`src/rtl/rx_fsm.sv`:
```
// rx_fsm: deserialises the sck_rx/data_rx/latch_rx link into W-bit words, MSB first; RX_SYNC_EN adds 2-flop input synchronisers.
// Latency: rx_valid rises 2 clk after latch_rx is first sampled high (4 clk with RX_SYNC_EN).
// Backpressure: single valid/ready holding register; a good word committed while it is full and not accepted is dropped and sets sticky overrun.
module rx_fsm #(
    parameter int DATA_WIDTH_BASE = 5
) (
    input  logic                              clk,
    input  logic                              rst,
    input  logic                              sck_rx,
    input  logic                              data_rx,
    input  logic                              latch_rx,
    input  logic                              rx_ready,
    input  logic                              clr_ovr,
    output logic [(1 << DATA_WIDTH_BASE)-1:0] rx_data,
    output logic                              rx_valid,
    output logic                              frame_err,
    output logic                              overrun,
    output logic                              busy
);

    localparam int W  = 1 << DATA_WIDTH_BASE;
    localparam int CW = DATA_WIDTH_BASE + 1;
    localparam logic [CW-1:0] CNT_FULL = CW'(W);

    typedef enum logic [1:0] {
        RX_IDLE   = 2'd0,
        RX_SHIFT  = 2'd1,
        RX_COMMIT = 2'd2
    } rx_state_t;

    rx_state_t       state, state_nxt;
    logic            sck_in, data_in, lat_in;
    logic            s_sck, s_data, s_lat, d_sck, d_lat;
    logic [W-1:0]    shift_reg;
    logic [CW-1:0]   cnt;
    logic            xbit;
    logic            rise_sck, rise_lat, take_bit, word_ok;
    logic            first_bit, shift_en, commit;
    logic            load, drop;

`ifdef RX_SYNC_EN
    logic [1:0] sck_sync, data_sync, lat_sync;

    always_ff @(posedge clk or negedge rst) begin
        if (!rst) begin
            sck_sync  <= '0;
            data_sync <= '0;
            lat_sync  <= '0;
        end else begin
            sck_sync  <= {sck_sync[0], sck_rx};
            data_sync <= {data_sync[0], data_rx};
            lat_sync  <= {lat_sync[0], latch_rx};
        end
    end

    assign sck_in  = sck_sync[1];
    assign data_in = data_sync[1];
    assign lat_in  = lat_sync[1];
`else
    assign sck_in  = sck_rx;
    assign data_in = data_rx;
    assign lat_in  = latch_rx;
`endif

    always_ff @(posedge clk or negedge rst) begin
        if (!rst) begin
            s_sck  <= 1'b0;
            s_data <= 1'b0;
            s_lat  <= 1'b0;
            d_sck  <= 1'b0;
            d_lat  <= 1'b0;
        end else begin
            s_sck  <= sck_in;
            s_data <= data_in;
            s_lat  <= lat_in;
            d_sck  <= s_sck;
            d_lat  <= s_lat;
        end
    end

    assign rise_sck = s_sck & ~d_sck;
    assign rise_lat = s_lat & ~d_lat;
    // an sck rise while the latch is high belongs to no frame
    assign take_bit = rise_sck & ~s_lat;
    assign word_ok  = (cnt == CNT_FULL) && !xbit;

    always_ff @(posedge clk or negedge rst) begin
        if (!rst) begin
            state <= RX_IDLE;
        end else begin
            state <= state_nxt;
        end
    end

    always_comb begin
        state_nxt = state;
        first_bit = 1'b0;
        shift_en  = 1'b0;
        commit    = 1'b0;
        frame_err = 1'b0;
        case (state)
            RX_IDLE: begin
                if (take_bit) begin
                    first_bit = 1'b1;
                    state_nxt = RX_SHIFT;
                end else if (rise_lat) begin
                    frame_err = 1'b1;
                end
            end
            RX_SHIFT: begin
                if (rise_lat) begin
                    state_nxt = RX_COMMIT;
                end else if (take_bit) begin
                    shift_en = 1'b1;
                end
            end
            RX_COMMIT: begin
                commit    = 1'b1;
                frame_err = !word_ok;
                // back-to-back frame: its first bit may land in the commit cycle
                if (take_bit) begin
                    first_bit = 1'b1;
                    state_nxt = RX_SHIFT;
                end else begin
                    state_nxt = RX_IDLE;
                end
            end
            default: state_nxt = RX_IDLE;
        endcase
    end

    always_ff @(posedge clk or negedge rst) begin
        if (!rst) begin
            shift_reg <= '0;
            cnt       <= '0;
            xbit      <= 1'b0;
        end else if (first_bit) begin
            shift_reg <= {shift_reg[W-2:0], s_data};
            cnt       <= CW'(1);
            xbit      <= 1'b0;
        end else if (commit) begin
            cnt  <= '0;
            xbit <= 1'b0;
        end else if (shift_en) begin
            if (cnt == CNT_FULL) begin
                xbit <= 1'b1;
            end else begin
                shift_reg <= {shift_reg[W-2:0], s_data};
                cnt       <= cnt + CW'(1);
            end
        end
    end

    assign load = commit && word_ok && (!rx_valid || rx_ready);
    assign drop = commit && word_ok && rx_valid && !rx_ready;

    always_ff @(posedge clk or negedge rst) begin
        if (!rst) begin
            rx_data  <= '0;
            rx_valid <= 1'b0;
            overrun  <= 1'b0;
        end else begin
            if (load) begin
                rx_data  <= shift_reg;
                rx_valid <= 1'b1;
            end else if (rx_valid && rx_ready) begin
                rx_valid <= 1'b0;
            end
            // a drop in the same cycle as a clear keeps the flag set
            if (drop) begin
                overrun <= 1'b1;
            end else if (clr_ovr) begin
                overrun <= 1'b0;
            end
        end
    end

    assign busy = (state == RX_SHIFT);

endmodule
```
`config.mk`:
```
export PLATFORM = asap7
export DESIGN_NAME = rx_fsm
export DESIGN_NICKNAME = d
export VERILOG_FILES = /design/src/rtl/rx_fsm.sv
export SDC_FILE = /design/constraint.sdc
export NUM_CORES = 1
export LEC_CHECK = 0
export BUFFER_PORTS_ARGS = -buffer_cell BUFx2_ASAP7_75t_R
export CAP_MARGIN = 15
export CORE_MARGIN = 1.5
export CORE_UTILIZATION = 30
export CORNER = BC
export DETAILED_ROUTE_END_ITERATION = 8
export GPL_TIMING_DRIVEN = 0
export PLACE_DENSITY = 0.61
export SLEW_MARGIN = 0
export SYNTH_ARGS = -nofsm -noshare
export SYNTH_HDL_FRONTEND = slang
export SYNTH_SLANG_ARGS = --single-unit
```
`constraint.sdc`:
```
# times in ps, capacitances in fF
create_clock -name clk -period 187 [get_ports clk]
set_input_delay 0 -clock clk [delete_from_list [all_inputs] [get_ports clk]]
set_output_delay 0 -clock clk [all_outputs]
set_load 10 [all_outputs]
```
==> results of run 1 <==
-- metal layers --
layer / up-vias / GRT usage (%) / part of all wire [%]
M1: 1361 / - / -
M2: 2097 / 10.2 / 39
M3: 154 / 9.21 / 52
M4: 29 / 2.30 / 7.9
M5: 0 / 0.811 / 1.3
M6: 0 / 0 / 0
M7: - / 0 / 0
-- synthesized netlist by cell type --
| cell | instances |
|---|---|
| DFFASRHQNx1 | 80 |
| NOR2x1 | 4 |
| AO32x1 | 3 |
| BUFx6f | 5 |
| INVx1 | 43 |
| OR4x1 | 2 |
| NAND2x2 | 1 |
| TIEHIx1 | 1 |
| AOI211x1 | 2 |
| AO21x1 | 6 |
| BUFx3 | 3 |
| NAND2x1 | 38 |
| AND4x1 | 3 |
| OR2x2 | 2 |
| BUFx2 | 6 |
| AND5x1 | 1 |
| AOI22x1 | 33 |
| AND5x2 | 1 |
| AOI221x1 | 1 |
| INVx2 | 1 |
| BUFx12f | 7 |
| OAI21x1 | 5 |
| OR3x1 | 2 |
| AND3x1 | 1 |
| OR5x1 | 3 |
| OA211x2 | 2 |
| OA21x2 | 33 |
| NAND3x1 | 1 |
| AND2x2 | 33 |
| AND4x2 | 1 |
| AO221x1 | 2 |
-- final cells by class --
cell class                 count  share of cell area (%)
timing repair buffer          91                    11.2
tap                           98                    3.95
buffer                        20                    4.73
inverter                      44                    2.76
clock buffer                  10                    1.59
clock inverter                 6                    1.37
sequential                    80                    41.9
multi-input combinational    180                    27.6
tie                           80                    4.83
-- power breakdown --
part | internal [mW] | switching (mW)
clock | 0.176 | 0.257
combinational | 0.242 | 0.202
sequential | 0.648 | 0.134
-- final timing paths --
check / start / to / slack [ps] / cells after the start
max: state[0] / rx_data[20] / -4 / 6
min in group clk: rx_ready / rx_valid / 5 / 6
min reg2reg: s_data / shift_reg[0] / 36 / 1
min: rst / d_sck / 2 / 5
max reg2reg: state[0] / rx_data[20] / -4 / 6
max in group asynchronous: rst / rx_data[13] / 153 / 6
-- cells by family after synthesis --
group | share of synthesized area (%)
compound gates | 19.5
simple gates | 15.8
buf+inv | 9.47
flops | 55.2
other cells | 0.0796
-- critical path: cells and delay by family, from the launching register on --
| kind | cells | cell delay (ps) |
|---|---|---|
| AOI/OAI and AO/OA | 2 | 51 |
| and+or+nand+nor | 2 | 36 |
| buffers and inverters | 2 | 34 |
| DFF | 1 | 53 |
-- per-stage QoR --
step / instance area, um2 / instances / hold slack [ps] / power, mW
global placement: 64.4 / 545 / 1.12 / 1.17
finish: 72.4 / 609 / 2.00 / 1.66
floorplan: 58.4 / 405 / -16.9 / 1.12
detailed placement: 65.0 / 547 / 1.12 / 1.18
CTS: 70.4 / 599 / 1.53 / 1.65
global route: 72.4 / 609 / 1.33 / 1.71
-- repair_timing --
item / in CTS / in global routing
gates cloned: 2 / 3
hold buffers: 27 / 0
setup buffers: 7 / 8
resized for setup: 9 / 22
setup endpoints to repair: 64 / 65
hold endpoints to repair: 85 / 0
pin swaps: 4 / 4
==> results by group, run 1 <==
GRT
  • GRT overflow: 0
  • Vias in the first global route: about 3300
  • Overall routing resource usage: 4.61%
  • Pin count of the biggest net entering global routing: 37
  • First-pass GRT wire length: 1660 um

Logic synthesis
  • Leading area contributor after synthesis: DFFASRHQNx1
  • Mapped Cells: 326
  • Mean post-synth cell area: about 0.17 um2
  • Yosys warns: 1
  • Post-synth top area share: approximately 55%
  • Top cells by area, synth: DFFASRHQNx1 55%, AOI22x1 8.8%, OA21x2 6.1%
  • Synthesized area: 55.0 um2
  • Sequential-to-total area share from yosys stat: 55.2%
  • Flip-flop and latch count after synthesis: 80
  • Count of cell types in the netlist: 31

Run status
  • Status: complete, but fails checks
  • Failing checks: negative setup slack

Setup path
  • Crit path kind: flip-flop to flip-flop
  • Worst Path Max Fanout: 6
  • Worst setup EP type: flip-flop
  • Critical path arrival: roughly 230 ps
  • CP dominant cell by count: BUFx12f
  • Required @ worst endpoint: 225 ps
  • Worst path slowest cell: DFFASRHQNx1
  • Worst setup SP type: flip-flop
  • Critical Path Max Stage Delay: 53 ps
  • Cell Chain, Critical Path: OA211x2 -> AND5x2 -> BUFx12f -> BUFx12f -> NAND2x1 -> OA21x2

STA
  • Fin. Hold Viols: 0
  • Tmin final: 191 ps
  • Clk_skew: 3.60 ps
  • Relative slew slack: a little over 80%
  • RSZ-0062 raised after global routing: true
  • Worst Setup Slack, final: -4.25 ps
  • Slew Viols, Final: 0
  • FMAX: 5.23 GHz
  • TNS Setup: -80.4 ps
  • Slew @ Worst Pin: roughly 56 ps
  • Post-route clock period utilization: 102%
  • Endpoints failing setup: 45

Detailed routing
  • Post-Route WL: approximately 1000 um
  • Avg WL per Cell: around 1.7 um
  • DR DRC count: 0
  • Vias/cell: 5.98
  • DR pass1 iterations: 2
  • Vias: around 3600
  • 1st-iter DRT viols: 128
  • Wire length on M2: 406 um
  • Number of antenna-violating nets in the routed design: 0
  • M4 routed WL: 82 um
  • M3 WL post-DR: approximately 540 um

Finish
  • Area grow syn2layout: 31.7%
  • Fraction of layout cells with a size suffix above 1: roughly two fifths
  • FF/Latch Area: 30.3 um2
  • Diode count: 0
  • Total Nets Final: 513
  • Area of the multi-input gates: 20.0 um2
  • Fillcell total: 885
  • Most frequent cells in the layout: 80 x DFFASRHQNx1, 80 x TIEHIx1, 73 x BUFx2, 41 x INVx1
  • Layout Utilization: 40.5%

Floorplan
  • DIE WIDTH: 16.5 um
  • Core Rows: 49
  • Core area: 179 um2
  • Initial Util: 30.8%
  • Die area: 273 um2
  • DIE HEIGHT: 16.5 um
  • I/O pin total: 43

Clock tree
  • TritonCTS Buffers: 9
  • TritonCTS clock tree: done
  • Root Buffer: BUFx4
  • Clock slew at reported path FFs: 20 ps
  • H-tree depth: 3
  • CTS max path bufs: 2
  • Clk Latency, worst-skew pair: 49 ps
  • # clock sinks: 80

Place
  • Final GP Congestion: ~0.51
  • DPL Wire Length: 705 um
  • Post-Place Worst Slack: -9.34 ps
  • I/O Buffers: 42

Pwr
  • VDD IR max: 0.00553 V
  • P_leak: 40.4 nW
  • Power Dens Cells: 22900 nW/um2

Job
  • Max-cap violations: 0

Worst hold path
  • Hold crit path type: input pin to async pin
(Power assumes the default switching activity.)
==> run 2, diff against run 1 <==
Settings changed: PLACE_DENSITY 0.61 to 0.59.
Clock period 187 ps to 230 ps, I/O delays scaled along.
==> results by group, run 2 (synthesized netlist as in run 1, its figures left out) <==
Run status
  • Status: finished clean

Clock tree
  • CTS resizes: 0
  • Clk Latency, worst-skew pair: 48 ps
  • # clock sinks: 80
  • TritonCTS Buffers: 9
  • Root Buffer: BUFx4
  • TritonCTS clock tree: done
  • CTS max path bufs: 2
  • H-tree depth: 3
  • Clock slew at reported path FFs: 17 ps

Pwr
  • P_leak: 36.3 nW
  • VDD IR max: 0.00472 V
  • Switch share: 34.0%
  • Combinational Power Share: about a quarter
  • Power Dens Cells: 18700 nW/um2
  • Sequential share of power: 49.6%
  • Internal Pwr Total: between 0.8 and 0.9 mW
  • Clk pwr share: 24.2%
  • Sw Pwr: 0.435 mW

STA
  • Fin. Hold Viols: 0
  • RSZ-0062 raised after global routing: false
  • Slew @ Worst Pin: approximately 63 ps
  • Endpoints failing setup: 0
  • Relative slew slack: ~80%
  • Tmin final: about 220 ps
  • FMAX: 4.60 GHz
  • WHS: 1.73 ps
  • TNS Setup: 0 ps
  • Slew Viols, Final: 0
  • Clk_skew: 2.85 ps
  • Post-route clock period utilization: 94.5%

Job
  • Max-cap violations: 0

GRT
  • Vias in the first global route: 3265
  • GRT overflow: 0
  • First-pass GRT wire length: 1620 um
  • Pin count of the biggest net entering global routing: 81
  • Overall routing resource usage: 4.48%

Detailed routing
  • Number of antenna-violating nets in the routed design: 0
  • M4 routed WL: 80 um
  • Post-Route WL: roughly 980 um
  • Top sig layer: M5
  • DR DRC count: 0
  • Avg WL per Cell: 1.66 um
  • Vias: 3525
  • Wire length on M2: around 400 um
  • 1st-iter DRT viols: 128
  • DR pass1 iterations: 3
  • Vias/cell: 5.98
  • M3 WL post-DR: 472 um

Setup path
  • Worst Path Max Fanout: 7
  • Reg-to-reg slack, setup: 32 ps
  • Worst setup EP type: output pin
  • Required @ worst endpoint: 230 ps
  • Critical path arrival: 217 ps
  • Worst setup SP type: flip-flop
  • Crit path kind: flip-flop to output pin

Finish
  • Most frequent cells in the layout: 80 x DFFASRHQNx1, 80 x TIEHIx1, 75 x BUFx2, 43 x INVx1, 38 x NAND2x1
  • Fillcell total: 843
  • Design area: approximately 69 um2
  • Diode count: 0
  • Layout Utilization: 38.4%
  • Total Nets Final: 495
  • Area grow syn2layout: 24.6%
  • Fraction of layout cells with a size suffix above 1: 36.9%

Place
  • I/O Buffers: between 40 and 50
  • Area after DPL: 64.4 um2
  • DPL Wire Length: 685 um
  • Final GP Congestion: approximately 0.5

Worst hold path
  • Hold crit path type: input pin to async pin

Floorplan
  • I/O pin total: 43
  • Core Rows: 49
  • Core area: around 180 um2
  • Die area: roughly 270 um2
  • DIE WIDTH: around 17 um
  • DIE HEIGHT: 16.5 um
  • Initial Util: between 30% and 40%
==> run 2: changes by cell type in the layout (fill, tap and decap cells not counted), moves of 2 or more <==
cell	change
INVx5	-2
BUFx3	-13
INVx1	+2
NAND2x1	+5
BUFx12f	-5
NAND2x2	-5
BUFx2	+2
CKINVDCx5p33	-2
==> run 2: final timing paths <==
check | end | startpoint | cells after the start
max | frame_err | cnt[1] | 5
min | rx_data[25] | rst | 5
max reg2reg | rx_data[24] | cnt[1] | 6
min reg2reg | shift_reg[0] | s_data | 1
max in group asynchronous | rx_data[2] | rst | 7
min in group clk | rx_valid | rx_ready | 6
==> run 2: per-stage QoR <==
| step | std cells | power, mW | worst slack [ps] |
|---|---|---|---|
| 6_report | 589 | 1.28 | 12.7 |
| 5_1_grt | 589 | 1.32 | 4.22 |
| 4_1_cts | 581 | 1.27 | 5.49 |
| 3_5_place_dp | 545 | 0.958 | 33.2 |
| 3_3_place_gp | 545 | 0.953 | 33.4 |
| 2_1_floorplan | 405 | 0.913 | 46.1 |
==> run 2: power by group through the flow <==
stage | Combinational (mW) | Clock (mW) | Sequential, mW
2_1_floorplan | 0.277 | 0 | 0.637
3_3_place_gp | 0.302 | 0 | 0.651
3_5_place_dp | 0.307 | 0 | 0.652
4_1_cts | 0.315 | 0.316 | 0.640
5_1_grt | 0.351 | 0.331 | 0.642
6_report | 0.334 | 0.310 | 0.635
==> run 2: metal layers <==
metal	GRT usage [%]	up-vias
M7	0	-
M6	0	0
M5	0.941	0
M4	2.19	27
M3	8.47	163
M2	10.4	2011
M1	-	1324
==> run 2: critical path: stages (launching register included) <==
cell,delay (ps)
DFFASRHQNx1,44
BUFx6f,17
AND4x2,31
AND5x1,36
AOI211x1,11
BUFx2,28
==> run 2: final cells by class <==
cell class / instances / area, um2 / area share (%)
Multi-Input combinational cell: 180 / 19.4 / 28.3
Sequential cell: 80 / 30.3 / 44.3
Clock buffer: 11 / 1.22 / 1.79
Tap cell: 98 / 2.86 / 4.17
Clock inverter: 3 / 0.219 / 0.319
Tie cell: 80 / 3.50 / 5.11
Timing Repair Buffer: 72 / 5.77 / 8.43
Buffer: 21 / 3.27 / 4.77
Inverter: 44 / 1.94 / 2.83
==> run 2: timing repair <==
item | in CTS | in global routing
endpoints found under the setup margin | 0 | 1
endpoints found under the hold margin | 5 | 50
hold buffers | 22 | 4
setup buffers | 0 | 2
==> run 3, diff against run 2 <==
Settings changed: ABC_AREA from default to 1, SETUP_SLACK_MARGIN from default to 15.0.
==> results by group, run 3 <==
Clock tree
  • TritonCTS clock tree: done
  • Root Buffer: BUFx4
  • Clk Latency, worst-skew pair: just under 50 ps
  • Clock slew at reported path FFs: 18 ps
  • # clock sinks: 80
  • CTS max path bufs: 2
  • H-tree depth: 3
  • TritonCTS Buffers: 9

STA
  • Post-route clock period utilization: 91.9%
  • Clk_skew: around 3.4 ps
  • Worst Setup Slack, final: around 19 ps
  • TNS Setup: 0 ps
  • Fin. Hold Viols: 0
  • Slew @ Worst Pin: ~61 ps
  • Endpoints failing setup: 0
  • Tmin final: 211 ps
  • RSZ-0062 raised after global routing: true
  • FMAX: 4.73 GHz
  • Relative slew slack: 80.8%
  • WHS: 2.30 ps
  • Slew Viols, Final: 0

Finish
  • Most frequent cells in the layout: 80 x DFFASRHQNx1, 80 x TIEHIx1, 78 x INVx1, 76 x NAND2x1, 73 x BUFx2
  • Fraction of layout cells with a size suffix above 1: 22.1%
  • Diode count: 0
  • Fin cells: around 670
  • Layout Utilization: 38.4%
  • Design area: between 70 and 80 um2
  • Total Nets Final: around 570
  • Area grow syn2layout: 24.1%

Setup path
  • Required @ worst endpoint: 230 ps
  • Crit path kind: flip-flop to output pin
  • Worst Path Max Fanout: 5
  • Reg-to-reg slack, setup: 29 ps
  • Worst setup EP type: output pin
  • Critical path arrival: about 210 ps
  • FF-to-FF End: cnt[0]
  • CP Launch Point: cnt[3]
  • Worst setup SP type: flip-flop
  • CP endpoint: frame_err
  • Reg2reg path depth: 7
  • Critical R2R Launch: state[1]

Detailed routing
  • Post-Route WL: between 1000 and 1500 um
  • Avg WL per Cell: 1.58 um
  • DR pass1 iterations: 2
  • Vias/cell: between 5 and 6
  • DR DRC count: 0
  • Vias: 3744
  • 1st-iter DRT viols: 49
  • Number of antenna-violating nets in the routed design: 0

Logic synthesis
  • Yosys warns: 1
  • Most used DFF post-synth: DFFASRHQNx1
  • Synthesized area: 60.0 um2
  • Mapped Cells: 392
  • Post-synth top area share: roughly half
  • Most numerous cell in the Yosys netlist: DFFASRHQNx1
  • Top cells by area, synth: DFFASRHQNx1 51%, OAI21x1 13%, NAND2x1 11%
  • Leading area contributor after synthesis: DFFASRHQNx1
  • Count of cell types in the netlist: 22
  • Mean post-synth cell area: 0.153 um2
  • Sequential-to-total area share from yosys stat: 50.5%
  • Synth cell count leaders: 80 x DFFASRHQNx1, 79 x INVx1, 77 x NAND2x1
  • Asr flop ratio synth: 100%
  • Flip-flop and latch count after synthesis: 80

GRT
  • Pin count of the biggest net entering global routing: 40
  • GRT overflow: 0
  • Overall routing resource usage: 4.56%
  • Vias in the first global route: 3600
  • First-pass GRT wire length: 1770 um

Job
  • Max-cap violations: 0

Run status
  • Status: finished clean

Place
  • Final GP Congestion: 0.499
  • DP Cell Count: 617
  • I/O Buffers: between 40 and 50
  • DPL Wire Length: 784 um
  • Post-Place Worst Slack: around 13 ps
  • Area after DPL: 70.2 um2

Pwr
  • Power consumption: slightly above 0.9 mW
  • P_leak: approximately 36 nW
  • Power Dens Cells: between 10000 and 15000 nW/um2
  • VDD IR max: 0.00450 V

Floorplan
  • Initial Util: a little under a third
  • DIE WIDTH: 17.1 um
  • DIE HEIGHT: approximately 17 um
  • Core Rows: 51
  • I/O pin total: 43
  • Die area: between 200 and 300 um2
  • Core area: 194 um2

Worst hold path
  • Hold crit path type: input pin to flip-flop
-- run 3: cell count changes in the layout (fill, tap and decap cells not counted), moves of 7 or more --
cell	before	now
AND2x2	33	0
AOI22x1	33	0
BUFx12f	7	0
BUFx3	5	19
INVx1	43	78
NAND2x1	38	76
NAND3x1	1	36
OA21x2	33	1
OAI21x1	5	69
-- run 3: worst min-delay path by stage --
| stage | start | endpoint | slack [ps] | cells after the start |
|---|---|---|---|---|
| after CTS | clr_ovr | overrun | 0.4 | 6 |
| after global placement | sck_rx | s_sck | 1 | 1 |
| final | clr_ovr | overrun | 2 | 6 |
| after floorplan | rst | cnt[0] | -17 | 0 |
| after global routing | clr_ovr | overrun | 0.3 | 6 |
| after detailed placement | latch_rx | s_lat | 1 | 1 |
-- run 3: critical path, cell delays in order (launching register included) --
cell and delay [ps]:
DFFASRHQNx1 41, BUFx3 21, NAND2x2 14, NOR2x1 15, NAND3x1 23, OA21x2 21, BUFx2 25
-- run 3: cell families (layout without fill, tap and decap cells) --
group	count (synthesis)	after routing	share of synthesized area, %
AO/OA/AOI/OAI	80	80	15.4
flip-flops	80	80	50.5
buffers and inverters	98	193	9.03
AND/OR/NAND/NOR	131	131	24.5
XOR/XNOR	2	2	0.534
other	1	80	0.0729
-- run 3: cell type report --
type	count	area [um2]
Buffer	19	1.97
Clock buffer	11	1.06
Clock inverter	5	0.394
Fill cell	954	120
Inverter	79	3.47
Multi-Input combinational cell	213	24.4
Sequential cell	80	30.3
Tap cell	102	2.97
Tie cell	80	3.50
Timing Repair Buffer	79	6.39
-- run 3: per-layer routing --
metal  GRT usage (%)  vias to the layer above  wire [um]
M4              1.91                       27         60
M7                 0                        -          0
M1                 -                     1463          -
M5             0.822                        0         17
M2              10.0                     2125        434
M3              9.37                      129        542
M6                 0                        0          0
-- run 3: what timing repair did --
action / 4_1_cts / 5_1_grt
setup buffers: 0 / 9
pin swaps: 0 / 2
gates cloned: 0 / 0
hold buffers: 25 / 1
gates resized for setup: 2 / 1
endpoints found under the setup margin: 29 / 41
endpoints found under the hold margin: 47 / 2
-- run 3: power by group --
group / total, mW / switching [mW] / internal (mW)
clock: 0.305 / 0.189 / 0.117
sequential: 0.405 / 0.0345 / 0.371
combinational: 0.215 / 0.140 / 0.0750
total: 0.925 / 0.363 / 0.562
